--- config.mk ---
export PLATFORM = ihp-sg13g2
export DESIGN_NAME = morse_symbol_assembler
export DESIGN_NICKNAME = d
export VERILOG_FILES = /design/src/rtl/morse_symbol_assembler.sv
export SDC_FILE = /design/constraint.sdc
export NUM_CORES = 1
export LEC_CHECK = 0
export BUFFER_PORTS_ARGS = -buffer_cell sg13g2_buf_2
export CORE_ASPECT_RATIO = 0.6
export CORE_MARGIN = 18
export CORE_UTILIZATION = 45
export CTS_CLUSTER_SIZE = 4
export DETAILED_ROUTE_END_ITERATION = 12
export PLACE_DENSITY = 0.63
export SYNTH_ARGS = -nofsm -noshare
export SYNTH_HDL_FRONTEND = slang
export SYNTH_SLANG_ARGS = --single-unit
--- constraint.sdc ---
create_clock -name clk -period 2.16 [get_ports clk]
set_input_delay 0.108 -clock clk [delete_from_list [all_inputs] [get_ports clk]]
set_output_delay 0.108 -clock clk [all_outputs]
set_load 0.01 [all_outputs]
--- src/rtl/morse_symbol_assembler.sv ---
// Morse front end: times key presses and gaps in units, classifies dot/dash,
// assembles a letter's symbols and hands {code,len} or a word-space marker to
// the downstream lookup through a 1-deep valid/ready output buffer.
module morse_symbol_assembler #(
  parameter int UNIT_CYCLES = 20_000_000,
  parameter int DASH_UNITS  = 3,
  parameter int LG_UNITS    = 3,
  parameter int WG_UNITS    = 7,
  parameter int MAX_SYM     = 6,
  localparam int LW         = $clog2(MAX_SYM + 1)
) (
  input  logic               clk,
  input  logic               reset,
  input  logic               b,
  output logic               out_valid,
  input  logic               out_ready,
  output logic [MAX_SYM-1:0] out_code,
  output logic [LW-1:0]      out_len,
  output logic               out_space,
  output logic               overflow,
  output logic               overrun
);
  localparam int PW = $clog2(UNIT_CYCLES);
  localparam int UW = $clog2(WG_UNITS + 1);

  typedef enum logic [1:0] {IDLE, MARK, SPACE, GAP} state_t;

  state_t             state_q, state_d;
  logic               b_q;
  logic [PW-1:0]      presc_q, presc_d;
  logic [UW-1:0]      unit_q, unit_d, units_el;
  logic [MAX_SYM-1:0] code_q, code_d;
  logic [LW-1:0]      len_q, len_d;
  logic               ov_q, ov_d;
  logic               vld_q, vld_d;
  logic [MAX_SYM-1:0] ocode_q, ocode_d;
  logic [LW-1:0]      olen_q, olen_d;
  logic               ospace_q, ospace_d;
  logic               overrun_q, overrun_d;

  logic rise, fall, edge_b, tick;
  logic emit, emit_space;
  logic [MAX_SYM-1:0] emit_code;
  logic [LW-1:0]      emit_len;

  // Unit timing. units_el is the elapsed unit count including this cycle's
  // tick, so a press/gap of exactly N units is seen as N at the closing edge.
  always_comb begin
    rise     = b & ~b_q;
    fall     = ~b & b_q;
    edge_b   = rise | fall;
    tick     = (presc_q == PW'(UNIT_CYCLES - 1));
    units_el = (tick && unit_q != UW'(WG_UNITS)) ? unit_q + UW'(1) : unit_q;
    presc_d  = (edge_b || tick) ? '0 : presc_q + PW'(1);
    unit_d   = edge_b ? '0 : units_el;
  end

  // Symbol FSM: accumulate symbols, emit letter on letter gap, space on word gap.
  always_comb begin
    state_d    = state_q;
    code_d     = code_q;
    len_d      = len_q;
    ov_d       = ov_q;
    emit       = 1'b0;
    emit_space = 1'b0;
    emit_code  = '0;
    emit_len   = '0;
    case (state_q)
      IDLE: if (rise) state_d = MARK;
      MARK: if (fall) begin
        if (len_q == LW'(MAX_SYM)) begin
          ov_d = 1'b1;
        end else begin
          code_d = code_q | (MAX_SYM'(units_el >= UW'(DASH_UNITS)) << len_q);
          len_d  = len_q + LW'(1);
        end
        state_d = SPACE;
      end
      SPACE: begin
        if (units_el >= UW'(LG_UNITS)) begin
          // A rise landing on the threshold starts a fresh letter.
          emit      = 1'b1;
          emit_code = code_q;
          emit_len  = len_q;
          code_d    = '0;
          len_d     = '0;
          state_d   = rise ? MARK : GAP;
        end else if (rise) begin
          state_d = MARK;
        end
      end
      GAP: begin
        if (units_el >= UW'(WG_UNITS)) begin
          emit       = 1'b1;
          emit_space = 1'b1;
          state_d    = rise ? MARK : IDLE;
        end else if (rise) begin
          state_d = MARK;
        end
      end
      default: state_d = IDLE;
    endcase
  end

  // Output buffer: load when empty or draining, otherwise drop and flag overrun.
  always_comb begin
    vld_d     = vld_q & ~out_ready;
    ocode_d   = ocode_q;
    olen_d    = olen_q;
    ospace_d  = ospace_q;
    overrun_d = 1'b0;
    if (emit) begin
      if (!vld_q || out_ready) begin
        vld_d    = 1'b1;
        ocode_d  = emit_code;
        olen_d   = emit_len;
        ospace_d = emit_space;
      end else begin
        overrun_d = 1'b1;
      end
    end
  end

  // State registers. b_q tracks b during reset so a key held through reset
  // release is not seen as a new press.
  always_ff @(posedge clk) begin
    if (reset) begin
      state_q   <= IDLE;
      b_q       <= b;
      presc_q   <= '0;
      unit_q    <= '0;
      code_q    <= '0;
      len_q     <= '0;
      ov_q      <= 1'b0;
      vld_q     <= 1'b0;
      ocode_q   <= '0;
      olen_q    <= '0;
      ospace_q  <= 1'b0;
      overrun_q <= 1'b0;
    end else begin
      state_q   <= state_d;
      b_q       <= b;
      presc_q   <= presc_d;
      unit_q    <= unit_d;
      code_q    <= code_d;
      len_q     <= len_d;
      ov_q      <= ov_d;
      vld_q     <= vld_d;
      ocode_q   <= ocode_d;
      olen_q    <= olen_d;
      ospace_q  <= ospace_d;
      overrun_q <= overrun_d;
    end
  end

  assign out_valid = vld_q;
  assign out_code  = ocode_q;
  assign out_len   = olen_q;
  assign out_space = ospace_q;
  assign overflow  = ov_q;
  assign overrun   = overrun_q;
endmodule

Word level (Yosys, flattened, before mapping):

Cells that the tools add are included.

* register bits after elaboration: 53
* input port bits: 4
* output and inout port bits: 13

* add/sub/neg operators: 3
* magnitude comparators: 2
* equal/unequal tests: 9
* shifts and indexed selects: 1
* multiplexer cells: 27
* bitwise logic cells: 9
* reduce and logical (&&, ||, !) cells: 12

Operators by type and width (number)
* 6-bit two-way mux: 5
* 25-bit by 1-bit adder with 25-bit output (second input constant): 1
* 25-bit == test (second input constant): 1
* 3-bit two-way mux: 6
* 6-bit one-hot mux with 2 select lines: 1
* 2-bit two-way mux: 5
* 2-bit one-hot mux with 4 select lines: 1
* 1-bit two-way mux: 7
* 3-bit by 1-bit adder with 3-bit output (second input constant): 2
* 2-bit inequality test (second input constant): 3
* 6-bit bitwise OR: 1
* 3-bit one-hot mux with 2 select lines: 1
* 2-bit OR reduction: 3
* 1-bit by 3-bit << shifter with 6-bit output: 1
* 2-bit == test (second input constant): 2
* 1-bit inverter: 4
* 4-bit AND reduction: 1
* 1-bit AND: 3
* 3-bit == test (second input constant): 1
* 3-bit by 2-bit greater-or-equal comparator with 1-bit output (second input constant): 1
* 3-bit greater-or-equal comparator (second input constant): 1
* 3-bit inequality test (second input constant): 1
* 3-bit AND reduction: 1
* 2-bit by 1-bit == test with 1-bit output (second input constant): 1
* other kinds (8): 9

Depth between registers and ports, before layout:

Gate-level depths: netlist of the first run.

* depth in word-level cells: 9
* mapped depth: 7

Least setup slack after synthesis of the first run:

OpenSTA, ideal clock, no wires.

* kind: register -> register
* from: register presc_q[0]
* to: register len_q[2]
* arrival: 1.183 ns
* data required time: 2.038 ns
* slack: 0.855 ns
* cell stages (with the launch flop): 8
* clock period less this slack: 1.305 ns
* cells stage by stage: dfrbpq_1 nand4_1 or4_1 o21ai_1 buf_4 a21o_1 buf_8 nor4_1

* word-level cells in the longest chain between the ends: 6

RTL lines
* from (decl): line 30 `logic [PW-1:0] presc_q, presc_d;`
* from (signal assigned): line 143 `presc_q <= presc_d;`
* 25-bit == test: line 52 `tick = (presc_q == PW'(UNIT_CYCLES - 1));`
* 1-bit logical AND: line 53 `units_el = (tick && unit_q != UW'(WG_UNITS)) ? unit_q + UW'(1) : unit_q;`
* 3-bit two-way mux: line 53
* 3-bit by 2-bit greater-or-equal comparator with 1-bit output: line 80 `if (units_el >= UW'(LG_UNITS)) begin`
* 2-bit inequality test (no line)
* 4-bit AND reduction (no line)
* to (signal assigned): line 146 `len_q <= len_d;`
* to (decl): line 33 `logic [LW-1:0] len_q, len_d;`

Every way passes these cells.
A chain may end at the register's enable or synchronous reset.

Worst setup path after layout of the first run:

* from: register presc_q[6]
* to: register olen_q[2] (netlist: out_len[2])

* word-level cells in the longest chain between the ends: 7
* elaborated cells on any way between the ends: 11
* those cells by class: order compare (2); eq/ne (1); mux (6); reduce/logical (2)

RTL lines
* 25-bit == test *: line 52
* 1-bit logical AND *: line 53
* 3-bit two-way mux *: line 53
* 3-bit greater-or-equal comparator or 3-bit by 2-bit greater-or-equal comparator with 1-bit output (tied branches): line 93, 80
* 1-bit two-way mux (on tied branches): line 93, 80
* 1-bit one-hot mux with 2 select lines: line 68 `case (state_q)`
* 2-bit AND reduction (no line)
* to (signal assigned): line 150 `olen_q <= olen_d;`
* to (decl): line 37 `logic [LW-1:0] olen_q, olen_d;`

Every way passes the cells marked *; elsewhere a longest branch is shown, timed or not.

==> run summary, run 1 <==
==========================================================================================
Antenna Cells ...............................................................            0
Clock Path Buffers ..........................................................            2
Worst-Margin Slew ...........................................................    0.3768 ns
Cell at the root of the clock tree .......................................... sg13g2_buf_4
Area leader, netlist ........................................................ sg13g2_dfrbpq_1
Share of the yosys chip area belonging to registers .........................       52.15%
Number of buffers added on ports ............................................           16
Top cells by instance count after synthesis ................................. 53 x sg13g2_dfrbpq_1, 41 x sg13g2_nor2_1, 25 x sg13g2_inv_1, 23 x sg13g2_nand3_1, 18 x sg13g2_a21oi_1
Horizontal die dimension ....................................................     171.8 um
Max Freq ....................................................................   0.5637 GHz
Metal2 wire length ..........................................................      3323 um
Die area ....................................................................    20180 um2
RSZ-0062 raised after global routing ........................................           no
Post-Route Setup TNS ........................................................         0 ns
Remaining DRCs ..............................................................            0
Setup-violating endpoint count in the final report ..........................            0
Well-tap cell count .........................................................            0
DR vias .....................................................................         2090
Total global-route track usage ..............................................       5.587%
Count of maximum capacitance violations .....................................            0
Post-Route Skew .............................................................  0.003916 ns
Number of max-fanout violations in the final report .........................            0
Worst hold path class ....................................................... input port to flop
Critical path capture point type ............................................         flop
Synth Instances .............................................................          298
Total count of max-transition violations in the final report ................            0
Startpoint Class ............................................................         flop
Metal4 wire length ..........................................................        50 um
Clock insertion delay at the later pin of the skew report ...................      0.24 ns
Worst path arrival time .....................................................      1.88 ns
Unique cell type count in the Yosys netlist .................................           30
Inserted Clock Buffers ......................................................            9
Slack of the worst reg-to-reg path ..........................................      0.39 ns
Layout Utilization ..........................................................       51.81%
Height of the chip ..........................................................     117.5 um
P per Cell Area ............................................................. 311.8 nW/um2
Critical path class ......................................................... flop to flop
Data required time of the worst path ........................................      2.26 ns
Synth warnings ..............................................................            1
Global-route wire length before repair ......................................     12820 um
Period utilisation layout ...................................................       82.13%
Post-DP HPWL ................................................................      5956 um
Worst-case vdd ir drop ......................................................      3009 uV
Vias/cell ...................................................................        5.515
Std-Cell Core Area ..........................................................    10740 um2
Grt ovf .....................................................................            0
Placer congestion estimate ..................................................       0.4643
Count of endpoints failing hold in the final timing report ..................            0
Synth top area share ........................................................       52.15%
Antenna violations before repair ............................................            0
# IOs .......................................................................           17
Post-detailed-route wirelength per cell .....................................     20.16 um
TritonCTS clock tree ........................................................        built
Initial cell density of the core ............................................       46.34%
Routed wl Metal3 ............................................................      4246 um
Synthesized area per cell ...................................................    16.71 um2
CTS H-Tree Depth ............................................................            3
Post-CTS Setup Inserts ......................................................            0
Area of the mapped netlist ..................................................     4979 um2
Sinks on Clock Net ..........................................................           53
Main area contributors after synthesis ...................................... sg13g2_dfrbpq_1 52%, sg13g2_nor2_1 6.0%, sg13g2_nand3_1 4.2%
Final Critical Period .......................................................     1.774 ns
Crit path max fanout ........................................................            7
Number of storage elements in the synthesis netlist .........................           53
Layout net count ............................................................          382
Leakage power total .........................................................     333.4 nW
Detailed Routing Iterations Pass 1 ..........................................            4
Vias in the first global route ..............................................         2296
Clock edge transition at the registers on the reported setup and hold paths .      0.05 ns
Drt initial violations ......................................................           86
Total wire length after detailed routing ....................................      7641 um
Synth-to-Final Area Change ..................................................       11.81%
Worst slew margin relative to its limit .....................................       84.97%
Row count ...................................................................           21
Maximum number of pins on one net before global-route repair ................            9
Ys flop type ................................................................ sg13g2_dfrbpq_1
Remaining number of nets flagged by the antenna check after routing .........            0
Count leader, synth ......................................................... sg13g2_dfrbpq_1
Ratio of cells with drive above 1 in the final layout .......................       7.124%
Status ......................................................................    completed
==========================================================================================
==> cell usage in the layout (no fill, tap or decap) <==
cell / count
sg13g2_a21o_1: 4
sg13g2_a21oi_1: 18
sg13g2_a221oi_1: 2
sg13g2_a22oi_1: 2
sg13g2_and2_1: 4
sg13g2_and4_1: 4
sg13g2_buf_1: 13
sg13g2_buf_2: 16
sg13g2_buf_4: 9
sg13g2_dfrbpq_1: 53
sg13g2_dlygate4sd3_1: 1
sg13g2_inv_1: 28
sg13g2_mux2_1: 1
sg13g2_nand2_1: 16
sg13g2_nand2b_1: 3
sg13g2_nand3_1: 23
sg13g2_nand3b_1: 3
sg13g2_nand4_1: 17
sg13g2_nor2_1: 41
sg13g2_nor2b_1: 7
sg13g2_nor3_1: 14
sg13g2_nor4_1: 5
sg13g2_nor4_2: 2
sg13g2_o21ai_1: 12
sg13g2_or2_1: 1
sg13g2_or3_1: 1
sg13g2_or4_1: 2
sg13g2_tiehi: 53
sg13g2_xnor2_1: 13
sg13g2_xor2_1: 11
==> report_power, final <==
group          internal [mW]  total, mW  switching (mW)
clock                  0.158      0.366           0.208
sequential              1.33       1.33         0.00463
combinational         0.0107     0.0382          0.0275
==> layout make-up <==
type                            instances  area [um2]
Timing Repair Buffer                   30       255.8
Inverter                               25       136.1
Sequential cell                        53        2596
Tie cell                               53       384.7
Multi-Input combinational cell        206        2047
Clock buffer                            9       130.6
Fill cell                             652        5178
Clock inverter                          3       16.33
==> worst max-delay path: stages, from the launching register on <==
cell and delay, ns:
sg13g2_dfrbpq_1 0.23, sg13g2_nand4_1 0.29, sg13g2_or4_1 0.26, sg13g2_o21ai_1 0.33
sg13g2_buf_1 0.19, sg13g2_buf_1 0.17, sg13g2_nand3_1 0.11, sg13g2_o21ai_1 0.06
==> what timing repair did <==
item / 4_1_cts / 5_1_grt
resized for setup: 0 / 0
hold endpoints to repair: 1 / 0
hold buffers: 1 / 0
==> sequential cells by signal, summed over array words and instances, names as in the netlist <==
signal	cells
out_space	1
b_q	1
len_q	3
out_valid	1
overrun	1
code_q	6
presc_q	25
out_code	6
unit_q	3
out_len	3
state_q	2
overflow	1
==> per-layer routing <==
metal   GRT usage [%]  share of wire, %
Metal5              0              0.27
Metal3          11.31                56
Metal2          10.90                43
Metal4              0              0.65
==> worst paths after layout <==
| check | end | depth (start not counted) | from |
|---|---|---|---|
| setup / recovery | out_len[2]$_SDFFE_PP0P_ | 7 | presc_q[6]$_SDFF_PP0_ |
| hold / removal | overflow$_SDFFE_PP0P_ | 2 | reset |
| setup reg to reg | out_len[2]$_SDFFE_PP0P_ | 7 | presc_q[6]$_SDFF_PP0_ |
| hold reg to reg | out_code[4]$_SDFFE_PP0P_ | 2 | code_q[4]$_SDFFE_PP0P_ |
==> kinds of logic (layout without fill, tap and decap cells) <==
| logic type | Yosys count | in the layout | synth area share [%] |
|---|---|---|---|
| buffers and inverters | 38 | 67 | 6.596 |
| DFF | 53 | 53 | 52.15 |
| xor gates and xnor gates | 24 | 24 | 6.997 |
| muxes | 1 | 1 | 0.3644 |
| other | 1 | 53 | 0.1458 |
| and+or+nand+nor | 143 | 143 | 26.24 |
| AOI/OAI and AO/OA | 38 | 38 | 7.506 |
==> through the flow <==
step	hold slack, ns	power (mW)	instance area (um2)	cells	setup slack, ns
6_report	0.03506	1.735	5567	379	0.3859
5_1_grt	0.02211	1.793	5567	379	0.2147
4_1_cts	0.03094	1.749	5567	379	0.3925
3_5_place_dp	0.2299	1.386	5403	366	0.4294
3_3_place_gp	0.2239	1.386	5403	366	0.5317
2_1_floorplan	0.1402	1.385	5356	350	0.8548
(Power assumes the default switching activity.)
==> run 2: changes to the inputs <==
--- a/config.mk
+++ b/config.mk
@@ -5,13 +5,14 @@
 export SDC_FILE = /design/constraint.sdc
 export NUM_CORES = 1
 export LEC_CHECK = 0
+export ABC_AREA = 1
 export BUFFER_PORTS_ARGS = -buffer_cell sg13g2_buf_2
 export CORE_ASPECT_RATIO = 0.6
 export CORE_MARGIN = 18
 export CORE_UTILIZATION = 45
 export CTS_CLUSTER_SIZE = 4
 export DETAILED_ROUTE_END_ITERATION = 12
-export PLACE_DENSITY = 0.63
+export PLACE_DENSITY = 0.66
 export SYNTH_ARGS = -nofsm -noshare
 export SYNTH_HDL_FRONTEND = slang
 export SYNTH_SLANG_ARGS = --single-unit
==> constraint.sdc (replaced) <==
create_clock -name clk -period 1.4 [get_ports clk]
set_input_delay 0.07 -clock clk [delete_from_list [all_inputs] [get_ports clk]]
set_output_delay 0.07 -clock clk [all_outputs]
set_load 0.01 [all_outputs]
==> run 2 against run 1 <==
  * The run now ends with negative setup slack unresolved
  * Sequential share of layout area decreased by 4.5 points
  * Power increased by 56%
  * Setup slack got worse by 0.58 ns
  * Critical path type unchanged
  * Non-clock buffer count increased by 71
  * Final area increased by 11%
  * Routed wire length increased by 3.0%
==> run summary, run 2 <==
==========================================================================================
Post-DP HPWL ................................................................      5657 um   -5.0%
Vias/cell ...................................................................        4.911   -11%
Sinks on Clock Net ..........................................................           53   unchanged
Grt ovf .....................................................................            0   unchanged
Cell at the root of the clock tree .......................................... sg13g2_buf_4
P per Cell Area ............................................................. 440.2 nW/um2   +41%
Number of max-fanout violations in the final report .........................            0   unchanged
Std-Cell Core Area ..........................................................     9761 um2   -9.2%
Total count of max-transition violations in the final report ................            0   unchanged
Antenna violations before repair ............................................            0   unchanged
Inserted Clock Buffers ......................................................            9   unchanged
Placed instance count .......................................................          415   +13%
Maximum number of pins on one net before global-route repair ................            9   unchanged
Die area ....................................................................    18810 um2   -6.8%
Critical path capture point type ............................................         flop
Violated checks ............................................................. negative setup slack
Count of endpoints failing hold in the final timing report ..................            0   unchanged
Worst path arrival time .....................................................      1.72 ns   -0.16 ns
Layout net count ............................................................          454   +19%
RSZ-0062 raised after global routing ........................................          yes
Clock Path Buffers ..........................................................            2   unchanged
Clock edge transition at the registers on the reported setup and hold paths .      0.05 ns   about the same
Number of storage elements in the synthesis netlist .........................           53   unchanged
Commonest cells after routing, fill and taps aside .......................... 65 x sg13g2_buf_1, 53 x sg13g2_tiehi, 51 x sg13g2_dfrbpq_1
Total global-route track usage ..............................................       6.312%   +0.73 points
Cell Count, Final, Fillers Out ..............................................          451   +19%
Number of buffers added on ports ............................................           16   unchanged
Worst Setup Slack, final ....................................................   -0.1914 ns   -0.5773 ns
Synth Instances .............................................................          292   -2.0%
Drt initial violations ......................................................           70   -19%
Register bank with the most flops ...........................................      presc_q
CTS H-Tree Depth ............................................................            3   unchanged
TritonCTS clock tree ........................................................        built
Count of maximum capacitance violations .....................................            0   unchanged
Most common cell after layout, fill and taps aside .......................... sg13g2_buf_1
Status ...................................................................... finished with violations
Vias in the first global route ..............................................         2407   +4.8%
DR vias .....................................................................         2215   +6.0%
Worst slew margin relative to its limit .....................................       91.43%   +6.5 points
Top cells by instance count after synthesis ................................. 53 x sg13g2_dfrbpq_1, 49 x sg13g2_nor2_1, 43 x sg13g2_inv_1, 36 x sg13g2_nand2_1, 27 x sg13g2_nor3_1
Final Critical Period .......................................................     1.591 ns   -0.1827 ns
Area leader, netlist ........................................................ sg13g2_dfrbpq_1
Ratio of cells with drive above 1 in the final layout .......................       25.72%   +19 points
Share of the yosys chip area belonging to registers .........................       57.35%   +5.2 points
Period utilisation layout ...................................................       113.7%   +32 points
Well-tap cell count .........................................................            0   unchanged
Remaining number of nets flagged by the antenna check after routing .........            0   unchanged
Worst hold path class ....................................................... input port to flop
Worst-case vdd ir drop ......................................................      5408 uV   +80%
Count leader, synth ......................................................... sg13g2_dfrbpq_1
Data required time of the worst path ........................................      1.53 ns   -0.73 ns
Placer congestion estimate ..................................................       0.4521   -2.6%
Synthesized area per cell ...................................................    15.50 um2   -7.2%
Detailed Routing Iterations Pass 1 ..........................................            4   unchanged
Clock insertion delay at the later pin of the skew report ...................      0.24 ns   about the same
Area of the mapped netlist ..................................................     4527 um2   -9.1%
Horizontal die dimension ....................................................     165.5 um   -3.7%
Max Freq ....................................................................   0.6284 GHz   +11%
Post-detailed-route wirelength per cell .....................................     17.45 um   -13%
Post-Route Skew .............................................................  0.005008 ns   +0.001092 ns
Setup-violating endpoint count in the final report ..........................           31   +31
Leakage power total .........................................................     252.4 nW   -24%
Overall power after layout ..................................................     2.713 mW   +56%
Antenna Cells ...............................................................            0   unchanged
Height of the chip ..........................................................     113.7 um   -3.2%
Ys flop type ................................................................ sg13g2_dfrbpq_1
Startpoint Class ............................................................         flop
Layout Utilization ..........................................................       63.14%   +11 points
Global-route wire length before repair ......................................     13280 um   +3.6%
Synth top area share ........................................................       57.35%   +5.2 points
Row count ...................................................................           20   -4.8%
Crit path max fanout ........................................................            4   -3
Remaining DRCs ..............................................................            0   unchanged
Initial cell density of the core ............................................       46.38%   about the same
Synth warnings ..............................................................            1   unchanged
# IOs .......................................................................           17   unchanged
Main area contributors after synthesis ...................................... sg13g2_dfrbpq_1 57%, sg13g2_nor2_1 7.9%, sg13g2_nand2_1 5.8%
Synth-to-Final Area Change ..................................................       36.15%
Worst-Margin Slew ...........................................................    0.2150 ns   -0.1618 ns
Critical path class ......................................................... flop to flop
Max FFs per register ........................................................           25   unchanged
Total wire length after detailed routing ....................................      7872 um   +3.0%
Unique cell type count in the Yosys netlist .................................           25   -17%
==========================================================================================
-- run 2: cell types whose count changed in the layout (fill, tap and decap cells not counted), sizes merged, moves of 7 or more --
cell | previous run | this run
buf | 38 | 108
a21oi | 18 | 25
nand3 | 23 | 14
xor2 | 11 | 0
nand2 | 16 | 40
inv | 28 | 47
o21ai | 12 | 4
nor2 | 41 | 49
xnor2 | 13 | 1
nor3 | 14 | 31
nand4 | 17 | 8
-- run 2: worst max-delay path: stages (launching register included) --
cell and delay, ns:
sg13g2_dfrbpq_1 0.20, sg13g2_nand2_2 0.06, sg13g2_nor3_2 0.10, sg13g2_nand4_1 0.17
sg13g2_nor3_2 0.11, sg13g2_nand4_1 0.19, sg13g2_nor3_2 0.14, sg13g2_nand3_1 0.14
sg13g2_nor3_2 0.15, sg13g2_nand3_1 0.12, sg13g2_nand2_1 0.07, sg13g2_nor2b_2 0.03
-- run 2: area by class of cell --
type | instances | area (um2)
tie cells | 53 | 384.7
repair buffers | 101 | 881.8
clock buffers | 9 | 130.6
inverters | 44 | 275.8
multi-input cells | 188 | 1874
clock inverters | 3 | 16.33
fillers | 518 | 3598
flip-flops and latches | 53 | 2600
-- run 2: metrics by stage --
stage / hold WS (ns) / TNS (ns) / cell area (um2) / worst slack [ns]
after floorplan: 0.1022 / -0.8244 / 5000 / -0.1786
after global placement: 0.1679 / -1.755 / 5554 / -0.1067
after detailed placement: 0.1711 / -3.421 / 5554 / -0.1563
after CTS: 0.08337 / -2.960 / 6113 / -0.1548
after global routing: 0.09773 / -10.34 / 6164 / -0.3807
final: 0.09735 / -3.630 / 6164 / -0.1914
-- run 2: power by group --
group          internal [mW]  switching, mW
combinational         0.0285         0.0606
sequential              2.05        0.00511
clock                  0.243          0.323
-- run 2: timing repair --
action / 4_1_cts / 5_1_grt
setup endpoints to repair: 30 / 49
pin swaps: 10 / 18
hold buffers: 2 / 0
setup buffers: 34 / 7
resized for setup: 29 / 36
cloned: 0 / 0
endpoints found under the hold margin: 2 / 0
-- run 2: path summary, 6_finish.rpt --
| path | start | to | slack (ns) | depth (start not counted) |
|---|---|---|---|---|
| worst max-delay path | presc_q[1]$_SDFF_PP0_ | presc_q[24]$_SDFF_PP0_ | -0.19 | 11 |
| worst max register to register | presc_q[1]$_SDFF_PP0_ | presc_q[24]$_SDFF_PP0_ | -0.19 | 11 |
| worst min-delay path | out_ready | overrun$_SDFF_PP0_ | 0.1 | 4 |
| worst min register to register | code_q[0]$_SDFFE_PP0P_ | code_q[0]$_SDFFE_PP0P_ | 0.30 | 2 |
-- run 2: routing by layer --
| layer | wire length (um) | part of all wire [%] | vias to the layer above | global-route usage [%] |
|---|---|---|---|---|
| Metal2 | 3923 | 50 | 945 | 14.40 |
| Metal1 | - | - | 1250 | - |
| Metal4 | 99 | 1.3 | 0 | 0 |
| Metal5 | 0 | 0 | - | 0 |
| Metal3 | 3848 | 49 | 20 | 11.19 |
-- run 2: cell families after synthesis --
logic type,after synthesis,synth area share [%]
other,1,0.1603
XOR/XNOR,1,0.3206
buffers and inverters,50,6.333
AO/OA/AOI/OAI,30,6.092
AND/OR/NAND/NOR,157,29.74
flip-flops,53,57.35
